<file path="config.mk">
export PLATFORM = ihp-sg13g2
export DESIGN_NAME = remote_arm_detector_flat
export DESIGN_NICKNAME = d
export VERILOG_FILES = /design/src/rtl/remote_pkg.sv /design/src/rtl/remote_arm_detector_if.sv /design/src/rtl/channel_classifier.sv /design/src/rtl/remote_arm_detector.sv /design/src/flat_wrapper.sv
export SDC_FILE = /design/constraint.sdc
export NUM_CORES = 1
export LEC_CHECK = 0
export ABC_AREA = 1
export BUFFER_PORTS_ARGS = -buffer_cell sg13g2_buf_2
export CORE_AREA = 17 17 80 83
export CTS_CLUSTER_SIZE = 5
export DETAILED_ROUTE_END_ITERATION = 10
export DIE_AREA = 0 0 97 100
export MAX_ROUTING_LAYER = Metal4
export PLACE_DENSITY = 0.59
export SYNTH_ARGS = -nofsm -noshare
export SYNTH_HDL_FRONTEND = slang
export SYNTH_SLANG_ARGS = --single-unit
</file>
<file path="constraint.sdc">
create_clock -name clock -period 2.17 [get_ports clock]
set_input_delay 0.217 -clock clock [delete_from_list [all_inputs] [get_ports clock]]
set_output_delay 0.217 -clock clock [all_outputs]
set_load 0.02 [all_outputs]
</file>
<file path="src/rtl/remote_pkg.sv">
// rtl/remote_pkg.sv - shared types and constants for the remote arming sequence
package remote_pkg;

    typedef enum logic [1:0] {
        LOW   = 2'd0,
        HIGH  = 2'd1,
        TRAIL = 2'd2,
        ARMED = 2'd3
    } arm_state_t;

    typedef enum logic [1:0] {
        LO  = 2'd0,
        MID = 2'd1,
        HI  = 2'd2
    } sample_class_t;

    localparam logic [7:0] DEF_LOW_THRESH  = 8'd15;
    localparam logic [7:0] DEF_HIGH_THRESH = 8'd240;
    localparam logic [5:0] CNT_MAX         = 6'd63;

    function automatic logic [5:0] cnt_sat_inc(input logic [5:0] c);
        return (c == CNT_MAX) ? c : c + 6'd1;
    endfunction

endpackage

</file>
<file path="src/rtl/remote_arm_detector_if.sv">
// rtl/remote_arm_detector_if.sv - sample/control/status bundle of the arm detector
interface remote_arm_detector_if;
    logic       sample_valid;
    logic [7:0] channel;
    logic       disarm;
    logic       armed;
    logic       arm_pulse;
    logic       seq_error;
    logic [2:0] state_dbg;

    modport master (
        output sample_valid, channel, disarm,
        input  armed, arm_pulse, seq_error, state_dbg
    );

    modport slave (
        input  sample_valid, channel, disarm,
        output armed, arm_pulse, seq_error, state_dbg
    );
endinterface

</file>
<file path="src/rtl/channel_classifier.sv">
// rtl/channel_classifier.sv - combinational LO/MID/HI classification of one channel sample
module channel_classifier
    import remote_pkg::*;
(
    input  logic [7:0]    channel,
    input  logic [7:0]    low_thresh,
    input  logic [7:0]    high_thresh,
    output sample_class_t sample_class
);

    // Inclusive thresholds; anything strictly between them is MID.
    always_comb begin
        sample_class = MID;
        if (channel <= low_thresh)
            sample_class = LO;
        else if (channel >= high_thresh)
            sample_class = HI;
    end

endmodule

</file>
<file path="src/rtl/remote_arm_detector.sv">
// rtl/remote_arm_detector.sv - recognises low-hold / high-hold / low-trail arming pattern
module remote_arm_detector
    import remote_pkg::*;
#(
    parameter int unsigned HOLD_LEN    = 12,
    parameter int unsigned MAX_HOLD    = 24,
    parameter int unsigned TRAIL_LEN   = 4,
    parameter logic [7:0]  LOW_THRESH  = DEF_LOW_THRESH,
    parameter logic [7:0]  HIGH_THRESH = DEF_HIGH_THRESH
)
(
    input  logic                  clock,
    input  logic                  reset_n,
    remote_arm_detector_if.slave  rx
);

    localparam logic [5:0] HOLD_C  = 6'(HOLD_LEN);
    localparam logic [5:0] MAX_C   = 6'(MAX_HOLD);
    localparam logic [5:0] TRAIL_C = 6'(TRAIL_LEN);

    arm_state_t    state;
    logic [5:0]    cnt;
    logic [5:0]    cnt_inc;
    logic          armed_q;
    logic          arm_pulse_q;
    logic          seq_error_q;
    sample_class_t cls;

    channel_classifier u_classifier (
        .channel      (rx.channel),
        .low_thresh   (LOW_THRESH),
        .high_thresh  (HIGH_THRESH),
        .sample_class (cls)
    );

    assign cnt_inc = cnt_sat_inc(cnt);

    // Sequence FSM: disarm overrides everything, otherwise advance only on valid samples.
    always_ff @(posedge clock or negedge reset_n) begin
        if (!reset_n) begin
            state       <= LOW;
            cnt         <= 6'd0;
            armed_q     <= 1'b0;
            arm_pulse_q <= 1'b0;
            seq_error_q <= 1'b0;
        end else begin
            arm_pulse_q <= 1'b0;
            seq_error_q <= 1'b0;
            if (rx.disarm) begin
                state   <= LOW;
                cnt     <= 6'd0;
                armed_q <= 1'b0;
            end else if (rx.sample_valid) begin
                case (state)
                    LOW: begin
                        case (cls)
                            LO: cnt <= cnt_inc;
                            HI: begin
                                if (cnt >= HOLD_C) begin
                                    state <= HIGH;
                                    cnt   <= 6'd1;
                                end else begin
                                    cnt <= 6'd0;
                                end
                            end
                            default: cnt <= 6'd0;
                        endcase
                    end
                    HIGH: begin
                        case (cls)
                            HI: begin
                                if (cnt_inc > MAX_C) begin
                                    state       <= LOW;
                                    cnt         <= 6'd0;
                                    seq_error_q <= 1'b1;
                                end else begin
                                    cnt <= cnt_inc;
                                end
                            end
                            LO: begin
                                cnt <= 6'd1;
                                if (cnt >= HOLD_C) begin
                                    if (TRAIL_C == 6'd1) begin
                                        state       <= ARMED;
                                        armed_q     <= 1'b1;
                                        arm_pulse_q <= 1'b1;
                                    end else begin
                                        state <= TRAIL;
                                    end
                                end else begin
                                    // The aborting LO already counts toward a new low hold.
                                    state       <= LOW;
                                    seq_error_q <= 1'b1;
                                end
                            end
                            default: begin
                                state       <= LOW;
                                cnt         <= 6'd0;
                                seq_error_q <= 1'b1;
                            end
                        endcase
                    end
                    TRAIL: begin
                        if (cls == LO) begin
                            cnt <= cnt_inc;
                            if (cnt_inc == TRAIL_C) begin
                                state       <= ARMED;
                                armed_q     <= 1'b1;
                                arm_pulse_q <= 1'b1;
                            end
                        end else begin
                            state       <= LOW;
                            cnt         <= 6'd0;
                            seq_error_q <= 1'b1;
                        end
                    end
                    default: ;
                endcase
            end
        end
    end

    assign rx.armed     = armed_q;
    assign rx.arm_pulse = arm_pulse_q;
    assign rx.seq_error = seq_error_q;
    assign rx.state_dbg = {1'b0, state};

endmodule

</file>
<file path="src/flat_wrapper.sv">
// flat-port wrapper written by rule: the top's interface ports become plain ports
module remote_arm_detector_flat import remote_pkg::*;
#(
    parameter int unsigned HOLD_LEN    = 12,
    parameter int unsigned MAX_HOLD    = 24,
    parameter int unsigned TRAIL_LEN   = 4,
    parameter logic [7:0]  LOW_THRESH  = DEF_LOW_THRESH,
    parameter logic [7:0]  HIGH_THRESH = DEF_HIGH_THRESH
)
  (clock, reset_n, rx_sample_valid, rx_channel, rx_disarm, rx_armed, rx_arm_pulse, rx_seq_error, rx_state_dbg);
  remote_arm_detector_if rx_i ();
  input  logic clock;
  input  logic reset_n;
  input wire logic [$bits(rx_i.sample_valid)-1:0] rx_sample_valid;
  input wire logic [$bits(rx_i.channel)-1:0] rx_channel;
  input wire logic [$bits(rx_i.disarm)-1:0] rx_disarm;
  output wire logic [$bits(rx_i.armed)-1:0] rx_armed;
  output wire logic [$bits(rx_i.arm_pulse)-1:0] rx_arm_pulse;
  output wire logic [$bits(rx_i.seq_error)-1:0] rx_seq_error;
  output wire logic [$bits(rx_i.state_dbg)-1:0] rx_state_dbg;
  assign rx_i.sample_valid = rx_sample_valid;
  assign rx_i.channel = rx_channel;
  assign rx_i.disarm = rx_disarm;
  assign rx_armed = rx_i.armed;
  assign rx_arm_pulse = rx_i.arm_pulse;
  assign rx_seq_error = rx_i.seq_error;
  assign rx_state_dbg = rx_i.state_dbg;
  remote_arm_detector #(.HOLD_LEN(HOLD_LEN), .MAX_HOLD(MAX_HOLD), .TRAIL_LEN(TRAIL_LEN), .LOW_THRESH(LOW_THRESH), .HIGH_THRESH(HIGH_THRESH)) u_core (.clock(clock), .reset_n(reset_n), .rx(rx_i));
endmodule
</file>
# Word-level counts from Yosys, hierarchy flattened
# Cells that the tools add are included.
# word_totals
ff_bits	11
input_bits	12
output_inout_bits	6
wordCells	67
# classes
n_eq_ne	9
addsub	1
n_mux	38
n_lt_le_gt_ge	4
reduce_logical	10
# ops
operator	n
2-to-1 mux 6 bit	5
one-hot mux 6 bit (2 select lines)	2
2-to-1 mux 2 bit	10
one-hot mux 6 bit (3 select lines)	1
2-to-1 mux 1 bit	16
>= comparator 8 bit, second input constant	1
<= comparator 8 x 4 -> 1 bit, second input constant	1
nonzero test 2 bit	4
adder 6 x 1 -> 6 bit, second input constant	1
== test 6 x 3 -> 1 bit, second input constant	1
== test 6 bit, second input constant	1
>= comparator 6 x 4 -> 1 bit, second input constant	1
> comparator 6 x 5 -> 1 bit, second input constant	1
!= test 3 x 2 -> 1 bit, second input constant	2
one-hot mux 2 bit (3 select lines)	1
AND reduction 6 bit	1
== test 2 bit, second input constant	2
logical NOT 2 bit	2
!= test 4 x 3 -> 1 bit, second input constant	1
!= test 4 bit, second input constant	1
one-hot mux 1 bit (2 select lines)	2
one-hot mux 2 bit (2 select lines)	1
AND reduction 4 bit	1
nonzero test 4 bit	1
other kinds (2)	2

# Depth between registers and ports, before layout
# Gate-level depths: netlist (run 1).
# depth
word_depth	8
ltp_mapped	10
ltp_nobuf	10

# Modules after synthesis
# From an unflattened synthesis (run 1), not the netlist that was laid out.
# hier_totals
cells_unflattened	174
hier_area_um2	1932.1
# by_module_without_submodules
module	instances	cells_each	seq_area_each_um2	area_each_um2
remote_arm_detector	1	101	538.9	1302.7
channel_classifier	1	73	0.0	629.4

# Least setup slack after synthesis (run 1)
# Ideal clock, no wire load.
# synth_timing
path_type	register -> register
from	register u_core.state[0]
to	register u_core.cnt[0]
slack_ns	1.305
t_required_ns	2.048
period_less_slack_ns	0.865
stages_incl_launch_ff	10
arrival_ns	0.743
setup_time_ns	0.122
path_buffers	0
cell_sequence	dfrbpq_1 -> inv_1 -> nor2_2 -> inv_1 -> nand2_1 -> nand2_1 -> o21ai_1 -> nand2_1 -> nand2_1 -> o21ai_1
# synth_between
elab_chain_len	4
elab_cells_between_ends	8
cone_classes	eq/ne: 2; mux: 3; reduce/logical: 3
# synth_lines
element	line_no	source
from (decl)	remote_arm_detector.sv:21	arm_state_t state;
from (signal assigned)	remote_arm_detector.sv:41	state <= LOW;
from (signal assigned)	remote_arm_detector.sv:50	state <= LOW;
from (signal assigned)	remote_arm_detector.sv:60	state <= HIGH;
== test 2 bit, or another cell as far along	remote_arm_detector.sv:54	case (state)
one-hot mux 6 bit (3 select lines)	remote_arm_detector.sv:54	
2-to-1 mux 6 bit	remote_arm_detector.sv:53	end else if (rx.sample_valid) begin
2-to-1 mux 6 bit	remote_arm_detector.sv:49	if (rx.disarm) begin
to (signal assigned)	remote_arm_detector.sv:57	LO: cnt <= cnt_inc;
to (signal assigned)	remote_arm_detector.sv:77	cnt <= cnt_inc;
to (signal assigned)	remote_arm_detector.sv:105	cnt <= cnt_inc;
to (decl)	remote_arm_detector.sv:22	logic [5:0] cnt;
# Parallel ways exist; a longest one is shown, timed or not. The select of a mux whose other input is x is not followed.
# A chain may end at the register's enable or synchronous reset.

# Worst setup path after layout (run 1)
# layout_timing
from	register u_core.cnt[4]
to	register u_core.state[1]
# layout_between
elab_chain_len	6
elab_cells_between_ends	15
cone_classes	add/sub: 1; order compare: 2; eq/ne: 5; mux: 6; reduce/logical: 1
# layout_lines
element	line_no	source
parallel branches: the longest is 6 deep, another holds adder 6 x 1 -> 6 bit	-	
to (signal assigned)	remote_arm_detector.sv:50	
to (signal assigned)	remote_arm_detector.sv:60	
to (signal assigned)	remote_arm_detector.sv:73	state <= LOW;
# Several ways; the timed one is not identified. The select of a mux whose other input is x is not followed.

==> results.py, run 1 <==
metrics = {
    "status": {
        "status": "finished, final reports clean",
    },
    "synthesis": {
        "yosys-top-cells-area": "dfrbpq_1 39%, nand2_1 12%, a21oi_1 6.0%",
        "synth_seq_cells": 11,
        "muxShareOfSynthArea_pct": 0,
        "synth_area_um2": 1370,
        "ys_seq_area_share_pct": 39.4,
        "synthSimpleGateAreaFrac_pct": 39.6,
        "ys_warn_count": 1,
        "yosys.area.top_type": "dfrbpq_1",
        "synthFlopType": "dfrbpq_1",
        "yosysTopAreaCellShare_pct": 39.4,
        "synth-compound-area-share_pct": 12.3,
        "avgSynthCellArea_um2": 12.9,
        "synth_cell_type_count": 24,
        "syn_inst": 106,
        "synth.cells.most_frequent": "23 x nand2_1, 12 x inv_1, 11 x dfrbpq_1",
        "synth_xor_area_share_pct": 0,
        "synth_comb_area_leader": "simple AND/OR/NAND/NOR gates",
        "synthesis.nets": 118,
        "synth.most_common_cell": "nand2_1",
    },
    "setup_path": {
        "cp.arrival_ns": 1.05,
        "crit_path_cell_trace": "nand2_1, inv_1, nand3_1, nand2_2, nand2_2, nand2_2, nand4_1, nand2_1",
        "path_common_cell": "nand2_2",
        "critPathBufInv": 1,
        "critPathKind": "register to register",
        "reg2reg_to": "u_core.state[1]",
        "slowest_delay_ns": 0.25,
        "rr_worst_depth": 8,
        "end_kind": "register",
        "cp_top_family": "simple AND/OR/NAND/NOR gates",
        "reg2reg_slack_ns": 1.18,
        "worstPathRequired_ns": 2.23,
        "crit_slowest_cell": "dfrbpq_1",
        "r2r-start": "u_core.cnt[4]",
        "critPathMaxFanout": 5,
        "critPathLaunchType": "register",
    },
    "timing": {
        "fin_crit_sh_pct": 45.7,
        "setup_viol": 0,
        "drv_fanout": 0,
        "maxSlewHeadroom_pct": 91.4,
        "rsz0062_at_grt": "false",
        "tightest_slew_ns": 0.216,
        "layout_min_cycle_time_ns": 0.991,
        "slew_violations": 0,
        "tns_ns": 0,
        "fmax_ghz": 1.01,
        "fin_skew_ns": 0.0109,
        "hold_violations": 0,
    },
    "drt": {
        "vias": 678,
        "vias_per_cell": 5.60,
        "drc": 0,
        "ant_nets": 0,
        "routedWlPerCell_um": 19.2,
        "first_pass_iters": 4,
        "drtIter0Drc": 33,
        "finalWirelength_mm": 2.33,
    },
    "final_layout": {
        "ff_latch_area_um2": 539,
        "fin_cells": 121,
        "syn2layout_area_growth_pct": 8.63,
        "final_nets": 134,
        "multi_input_area_um2": 709,
        "antenna_cells": 0,
        "nFillCells": 250,
        "drive_gt1_share_pct": 28.1,
    },
    "clock_network": {
        "clock_latency_ns": 0.17,
        "cts_buffers": 3,
        "holdBufCountCts": 0,
        "clk_transition_reported_paths_ns": 0.08,
        "htreeDepth": 1,
        "cts_tree": "built",
        "ctsResizeCount": 0,
        "root_buffer": "buf_2",
        "clock_sinks": 11,
        "cts_setup_buffers": 0,
        "clk_path_buf_depth": 2,
    },
    "floorplanning": {
        "tap_cells": 0,
        "placementRows": 16,
        "die_h_um": 100,
        "die_area_um2": 9700,
        "io_pins": 18,
        "core_um2": 3770,
        "dieWidth_um": 97,
        "initial_core_util_pct": 36.2,
    },
    "worst_hold_path": {
        "holdCritStartpoint": "rx_disarm",
        "whs_path_depth": 2,
        "hp-class": "input pin to register",
        "min_to": "u_core.rx.seq_error",
    },
    "global_routing": {
        "grt_pass1_vias": 740,
        "groute.usage.overall_pct": 5.39,
        "grt_max_degree": 9,
        "antenna_found_initial": 0,
        "grt-ovfl-total": 0,
        "grt_pass1_wl_mm": 3.99,
    },
    "pwr": {
        "ir_drop_uv": 3060,
        "powerDensity_nw_per_um2": 255,
        "leakagePower_uw": 0.146,
    },
    "place": {
        "dpl.hpwl_mm": 1.95,
        "place.gp.congestion": 0.632,
        "port_buffers": 12,
        "dp_cells": 117,
    },
    "job": {
        "max-cap-violations": 0,
    },
}
-- logic make-up (layout without fill, tap and decap cells) --
family / Yosys count / count (layout)
simple gates: 60 / 60
compound gates: 18 / 18
buf+inv: 16 / 31
flops: 11 / 11
other cells: 1 / 1
-- cell type report --
cell class,count,area share [%]
Sequential cell,11,36.3
Inverter,14,5.38
Clock buffer,3,1.83
Clock inverter,1,0.367
Multi-Input combinational cell,78,47.8
Timing Repair Buffer,13,7.82
Tie cell,1,0.489
-- worst register-to-register path: cells and delay by family (launching register included) --
family / cells / stage delay (ns)
DFF: 1 / 0.25
and+or+nand+nor: 7 / 0.59
buffers and inverters: 1 / 0.05
-- state kept, by name (all words and copies together), names as in the netlist --
register / count
u_core.state: 2
u_core.rx.seq_error: 1
u_core.cnt: 6
u_core.rx.armed: 1
u_core.rx.arm_pulse: 1
-- cells in the final DEF, fill, tap and decap left out --
| cell type | netlist | routed |
|---|---|---|
| nor2b_2 | 2 | 2 |
| nand4_1 | 1 | 1 |
| a21o_1 | 1 | 1 |
| a22oi_1 | 1 | 1 |
| nor3_2 | 1 | 1 |
| nand3_1 | 5 | 5 |
| nor4_1 | 1 | 1 |
| nor2_1 | 5 | 5 |
| nor2b_1 | 2 | 2 |
| a21oi_1 | 9 | 9 |
| dfrbpq_1 | 11 | 11 |
| nand2b_1 | 3 | 3 |
| buf_1 | 1 | 1 |
| buf_2 | 0 | 15 |
| nand2_2 | 7 | 7 |
| o21ai_1 | 7 | 7 |
| nand2_1 | 23 | 23 |
| inv_1 | 12 | 13 |
| nor2_2 | 6 | 6 |
| inv_2 | 2 | 2 |
| nand2b_2 | 1 | 1 |
| and2_1 | 1 | 1 |
| nor3_1 | 2 | 2 |
| tielo | 1 | 1 |
-- routing by layer --
layer / vias up / wire, um / share of wire, % / global-route usage [%]
Metal5: - / 0 / 0 / -
Metal4: 0 / 55 / 2.4 / 0
Metal3: 10 / 1020 / 44 / 6.04
Metal2: 295 / 1250 / 54 / 9.86
Metal1: 373 / - / - / -
-- worst max-delay path by stage --
stage | startpoint | to | slack [ns] | depth (start not counted)
2_1_floorplan | u_core.state[0] | u_core.cnt[0] | 1.31 | 9
3_3_place_gp | rx_channel[6] | u_core.state[1] | 1.16 | 7
3_5_place_dp | rx_channel[6] | u_core.state[1] | 1.16 | 7
4_1_cts | u_core.cnt[3] | u_core.state[1] | 1.19 | 8
5_1_grt | u_core.cnt[3] | u_core.state[1] | 1.11 | 7
6_report | u_core.cnt[4] | u_core.state[1] | 1.18 | 8
-- through the flow --
stage          cell area, um2  util (%)  total power, uW  hold WS [ns]  worst slack, ns
2_1_floorplan            1370         -              298         0.275             1.31
3_3_place_gp             1450      38.5              308         0.301             1.16
3_5_place_dp             1450      38.5              309         0.312             1.16
4_1_cts                  1480      39.3              379         0.195             1.19
5_1_grt                  1480      39.3              394         0.185             1.11
6_report                 1480      39.3              378         0.203             1.18
-- power breakdown --
group	total (uW)	internal, uW	switching (uW)
clock network	74.5	29.1	45.3
logic	28.5	10.3	18.2
registers	275	274	1.25
total	378	313	64.7
Note: power is estimated with default switching activity, not from simulation.
==> inputs of run 2 (changes only) <==
--- a/config.mk
+++ b/config.mk
@@ -12,7 +12,7 @@
 export DETAILED_ROUTE_END_ITERATION = 10
 export DIE_AREA = 0 0 97 100
 export MAX_ROUTING_LAYER = Metal4
-export PLACE_DENSITY = 0.59
+export PLACE_DENSITY = 0.61
 export SYNTH_ARGS = -nofsm -noshare
 export SYNTH_HDL_FRONTEND = slang
 export SYNTH_SLANG_ARGS = --single-unit
==> constraint.sdc (replaced) <==
create_clock -name clock -period 0.87 [get_ports clock]
set_input_delay 0.087 -clock clock [delete_from_list [all_inputs] [get_ports clock]]
set_output_delay 0.087 -clock clock [all_outputs]
set_load 0.02 [all_outputs]
==> run 2 against run 1 <==
Compared with the run above:
- the flow now finishes with violations (negative setup slack)
- maximum frequency grew 5.6%
- sequential share of layout area is 4.0 points lower
- die area unchanged
- critical path type unchanged
- critical endpoint unchanged
- highest routed layer unchanged
==> results.py, run 2 (synthesis gave the netlist of run 1 again) <==
metrics = {
    "status": {
        "status": "finished with violations",
        "violations": "negative setup slack",
    },
    "timing": {
        "setup_viol": 8,
        "fmax_ghz": 1.07,
        "setup_slack_ns": -0.0686,
        "fin_crit_sh_pct": 108,
        "hold_violations": 0,
        "slew_violations": 0,
        "maxSlewHeadroom_pct": 93.2,
        "fin_skew_ns": 0.00765,
        "rsz0062_at_grt": "true",
        "layout_min_cycle_time_ns": 0.939,
        "drv_fanout": 0,
        "tightest_slew_ns": 0.171,
    },
    "global_routing": {
        "antenna_found_initial": 0,
        "grt_max_degree": 9,
        "groute.usage.overall_pct": 5.75,
        "grt-ovfl-total": 0,
        "grt_pass1_wl_mm": 4.20,
        "grt_pass1_vias": 745,
    },
    "drt": {
        "ant_nets": 0,
        "drtIter0Drc": 31,
        "vias_per_cell": 5.15,
        "vias": 742,
        "wl_metal2_mm": 1.51,
        "wl_metal4_um": 86,
        "drc": 0,
        "first_pass_iters": 4,
        "wl_metal3_mm": 1.04,
        "routedWlPerCell_um": 18.3,
        "finalWirelength_mm": 2.63,
    },
    "pwr": {
        "clockPowerShare_pct": 19.4,
        "comb_power_share_pct": 8.3,
        "p_int_uw": 788,
        "powerDensity_nw_per_um2": 559,
        "p_seq_share_pct": 72.3,
        "ir_drop_uv": 5310,
        "netSwitchingPower_uw": 163,
        "power_uw": 951,
        "leakagePower_uw": 0.134,
        "p_sw_share_pct": 17.1,
    },
    "place": {
        "dpl.hpwl_mm": 2.01,
        "place.gp.congestion": 0.631,
        "port_buffers": 12,
        "dp_cells": 134,
    },
    "clock_network": {
        "htreeDepth": 1,
        "clk_transition_reported_paths_ns": 0.07,
        "holdBufCountCts": 0,
        "clock_sinks": 11,
        "root_buffer": "buf_2",
        "cts_tree": "built",
        "cts_buffers": 3,
        "clk_path_buf_depth": 2,
        "clock_latency_ns": 0.17,
    },
    "final_layout": {
        "largest_register_ffs": 6,
        "final_nets": 157,
        "syn2layout_area_growth_pct": 24.6,
        "regMostFlops": "u_core.cnt",
        "fin_cells": 144,
        "utilization_pct": 45.1,
        "drive_gt1_share_pct": 36.8,
        "layout_commonest_cell": "buf_1",
        "reg_top3": "u_core.cnt (6), u_core.state (2)",
        "nFillCells": 253,
        "antenna_cells": 0,
        "final_cell_mix": "21 x buf_1, 19 x nand2_1, 18 x buf_2",
    },
    "setup_path": {
        "end_kind": "register",
        "cp.arrival_ns": 1.00,
        "worstPathRequired_ns": 0.93,
        "critPathKind": "register to register",
        "critPathMaxFanout": 4,
        "critPathLaunchType": "register",
    },
    "floorplanning": {
        "core_um2": 3770,
        "placementRows": 16,
        "io_pins": 18,
        "tap_cells": 0,
        "die_area_um2": 9700,
        "die_h_um": 100,
        "dieWidth_um": 97,
        "initial_core_util_pct": 36.2,
    },
    "worst_hold_path": {
        "hp-class": "input pin to register",
    },
    "job": {
        "max-cap-violations": 0,
    },
}
==> run 2: area by class of cell <==
type / count / area [um2] / share of cell area, %
clock buffers: 3 / 27.2 / 1.60
clock inverters: 1 / 5.44 / 0.320
inverters: 14 / 83.5 / 4.90
multi-input cells: 78 / 740 / 43.5
flip-flops and latches: 11 / 550 / 32.3
tie cells: 1 / 7.26 / 0.426
repair buffers: 36 / 288 / 17.0
==> run 2: power by group through the flow <==
stage | combinational (uW) | sequential, uW | clock (uW)
finish | 79.3 | 688 | 184
global route | 88.4 | 686 | 212
CTS | 76.1 | 686 | 188
detailed placement | 74.7 | 700 | 0
global placement | 73.8 | 700 | 0
floorplan | 38.8 | 703 | 0
==> run 2: path summary, 6_finish.rpt <==
kind,start,endpoint,depth (start not counted),slack [ns]
worst max-delay path,u_core.cnt[1],u_core.state[1],8,-0.07
worst min-delay path,rx_disarm,u_core.rx.seq_error,2,0.08
worst max register to register,u_core.cnt[1],u_core.state[1],8,-0.07
worst min register to register,u_core.rx.armed,u_core.rx.armed,1,0.33
max in group asynchronous,reset_n,u_core.cnt[4],2,0.56
min in group asynchronous,reset_n,u_core.state[1],1,0.11
==> run 2: stage by stage <==
step	cell area, um2	hold slack, ns	worst slack (ns)	setup TNS (ns)
after floorplan	1370	0.145	0.00517	0
after global placement	1580	0.255	-0.0386	-0.0799
after detailed placement	1580	0.257	-0.0472	-0.116
after CTS	1650	0.0691	-0.0402	-0.129
after global routing	1700	0.0635	-0.155	-1.12
final	1700	0.0757	-0.0686	-0.342
==> run 2: timing repair <==
| item | CTS | global route |
|---|---|---|
| gates resized for setup | 7 | 10 |
| setup buffers | 3 | 3 |
| pin swaps | 4 | 3 |
| endpoints found under the hold margin | 0 | 0 |
| endpoints found under the setup margin | 6 | 11 |
==> run 2: worst max-delay path: stages (launching register included) <==
cell and delay [ns]:
dfrbpq_2 0.21, nand2_2 0.08, buf_1 0.08, nor4_1 0.14, nand2_2 0.10, nand2_2 0.05
nand2_2 0.08, nand3_1 0.05, nand2_1 0.05
==> run 2: routing by layer <==
metal / vias to the layer above / share of wire (%) / global-route usage [%]
Metal5: - / 0 / -
Metal4: 0 / 3.3 / 0
Metal3: 14 / 39 / 5.73
Metal2: 309 / 57 / 11.5
Metal1: 419 / - / -
==> inputs of run 3 (changes only) <==
--- a/config.mk
+++ b/config.mk
@@ -13,6 +13,7 @@
 export DIE_AREA = 0 0 97 100
 export MAX_ROUTING_LAYER = Metal4
 export PLACE_DENSITY = 0.61
+export RECOVER_POWER = 25
 export SYNTH_ARGS = -nofsm -noshare
 export SYNTH_HDL_FRONTEND = slang
 export SYNTH_SLANG_ARGS = --single-unit
==> run 3 against run 2 <==
Compared with the run above:
- the run still ends with negative setup slack unresolved
- count of clock-buffer cells in the layout is the same
- first-iteration DRC count is 19% higher
- sequential power about the same
- worst hold slack about the same
- critical endpoint unchanged
- largest cell class unchanged
==> results.py, run 3 (synthesis gave the netlist of run 1 again) <==
metrics = {
    "status": {
        "status": "finished with violations",
        "violations": "negative setup slack",
    },
    "drt": {
        "ant_nets": 0,
        "first_pass_iters": 4,
        "wl_metal3_mm": 1.03,
        "vias": 741,
        "vias_per_cell": 5.15,
        "drc": 0,
        "top_layer": "Metal4",
        "drtIter0Drc": 37,
        "finalWirelength_mm": 2.63,
        "wl_metal4_um": 90,
        "routedWlPerCell_um": 18.3,
        "wl_metal2_mm": 1.52,
    },
    "pwr": {
        "clockPowerShare_pct": 19.4,
        "powerDensity_nw_per_um2": 559,
        "leakagePower_uw": 0.134,
        "p_seq_share_pct": 72.4,
        "p_int_uw": 787,
        "p_sw_share_pct": 17.1,
        "ir_drop_uv": 5310,
        "comb_power_share_pct": 8.2,
        "netSwitchingPower_uw": 163,
    },
    "setup_path": {
        "end_kind": "register",
        "worstPathRequired_ns": 0.93,
        "crit_slowest_cell": "dfrbpq_2",
        "crit_path_cell_trace": "nand2_2, buf_1, nor4_1, nand2_2, nand2_2, nand2_2, nand3_1, nand2_1",
        "path_common_cell": "nand2_2",
        "crit_path_start": "u_core.cnt[1]",
        "critPathKind": "register to register",
        "critPathLaunchType": "register",
        "slowest_delay_ns": 0.21,
        "reg2reg_slack_ns": -0.07,
        "critPathMaxFanout": 4,
        "rr_worst_depth": 8,
        "cp.arrival_ns": 1.00,
        "r2r-start": "u_core.cnt[1]",
        "reg2reg_to": "u_core.state[1]",
    },
    "global_routing": {
        "grt_pass1_vias": 745,
        "antenna_found_initial": 0,
        "grt-ovfl-total": 0,
        "grt_max_degree": 9,
        "groute.usage.overall_pct": 5.75,
        "grt_pass1_wl_mm": 4.20,
    },
    "place": {
        "placed_cell_area_um2": 1580,
        "port_buffers": 12,
        "place.gp.congestion": 0.631,
        "dpl.hpwl_mm": 2.01,
    },
    "floorplanning": {
        "core_um2": 3770,
        "placementRows": 16,
        "die_area_um2": 9700,
        "initial_core_util_pct": 36.2,
        "die_h_um": 100,
        "tap_cells": 0,
        "dieWidth_um": 97,
        "io_pins": 18,
    },
    "clock_network": {
        "clock_sinks": 11,
        "cts_buffers": 3,
        "clk_transition_reported_paths_ns": 0.07,
        "cts_tree": "built",
        "clock_latency_ns": 0.17,
        "clk_path_buf_depth": 2,
        "root_buffer": "buf_2",
        "htreeDepth": 1,
    },
    "final_layout": {
        "final_cell_mix": "23 x buf_1, 19 x nand2_1, 16 x buf_2",
        "reg_top3": "u_core.cnt (6), u_core.state (2)",
        "layout_commonest_cell": "buf_1",
        "utilization_pct": 45.0,
        "antenna_cells": 0,
        "syn2layout_area_growth_pct": 24.3,
        "drive_gt1_share_pct": 35.4,
        "largest_register_ffs": 6,
        "nFillCells": 253,
        "final_nets": 157,
        "regMostFlops": "u_core.cnt",
        "fin_area_um2": 1700,
    },
    "worst_hold_path": {
        "whs_path_depth": 2,
        "min_to": "u_core.rx.seq_error",
        "holdCritStartpoint": "rx_disarm",
        "hp-class": "input pin to register",
    },
    "timing": {
        "rsz0062_at_grt": "true",
        "fin_skew_ns": 0.00761,
        "setup_slack_ns": -0.0684,
        "setup_viol": 8,
        "hold_violations": 0,
        "maxSlewHeadroom_pct": 91.0,
        "fin_crit_sh_pct": 108,
        "layout_min_cycle_time_ns": 0.938,
        "tightest_slew_ns": 0.225,
        "drv_fanout": 0,
        "fmax_ghz": 1.07,
        "slew_violations": 0,
    },
    "job": {
        "max-cap-violations": 0,
    },
}
run 3: final cells by class:
class,count,area (um2),share of cell area (%)
clock buffer,3,27.2,1.60
clock inverter,1,5.44,0.321
inverter,14,83.5,4.91
multi-input combinational,78,740,43.6
sequential,11,550,32.4
tie,1,7.26,0.427
timing repair buffer,36,285,16.8
run 3: timing repair:
item | 4_1_cts | 5_1_grt
hold buffers | 0 | 0
endpoints found under the setup margin | 6 | 11
pin swaps | 4 | 3
setup buffers | 3 | 3
resized for setup | 7 | 10
run 3: worst max path at each step:
stage / end / slack [ns] / cells after the start
2_1_floorplan: u_core.cnt[0] / 0.005 / 9
3_3_place_gp: u_core.state[1] / -0.04 / 8
3_5_place_dp: u_core.state[1] / -0.05 / 8
4_1_cts: u_core.cnt[1] / -0.04 / 8
5_1_grt: u_core.state[1] / -0.15 / 7
6_report: u_core.state[1] / -0.07 / 8
run 3: critical path, delay by kind of cell, from the launching register on:
kind / cells / cell delay, ns
flip-flops: 1 / 0.21
buffers and inverters: 1 / 0.08
AND/OR/NAND/NOR: 7 / 0.55
run 3: metrics by stage:
| step | setup WS, ns | hold slack (ns) | instances | total power, uW | setup TNS, ns |
|---|---|---|---|---|---|
| floorplan | 0.00517 | 0.145 | 106 | 742 | 0 |
| global placement | -0.0386 | 0.255 | 134 | 774 | -0.0799 |
| detailed placement | -0.0472 | 0.257 | 134 | 775 | -0.116 |
| CTS | -0.0402 | 0.0691 | 141 | 950 | -0.129 |
| global route | -0.155 | 0.0635 | 144 | 985 | -1.12 |
| finish | -0.0684 | 0.0758 | 144 | 950 | -0.344 |
run 3: power by group through the flow:
stage	clock network, uW	registers [uW]	logic [uW]
5_1_grt	212	686	87.3
3_5_place_dp	0	700	74.7
2_1_floorplan	0	703	38.8
3_3_place_gp	0	700	73.8
4_1_cts	188	686	76.1
6_report	184	688	78.1
run 3: routing by layer:
layer   GRT usage, %  vias to the layer above
Metal5             -                        -
Metal4             0                        0
Metal3          5.73                       16
Metal2          11.5                      306
Metal1             -                      419
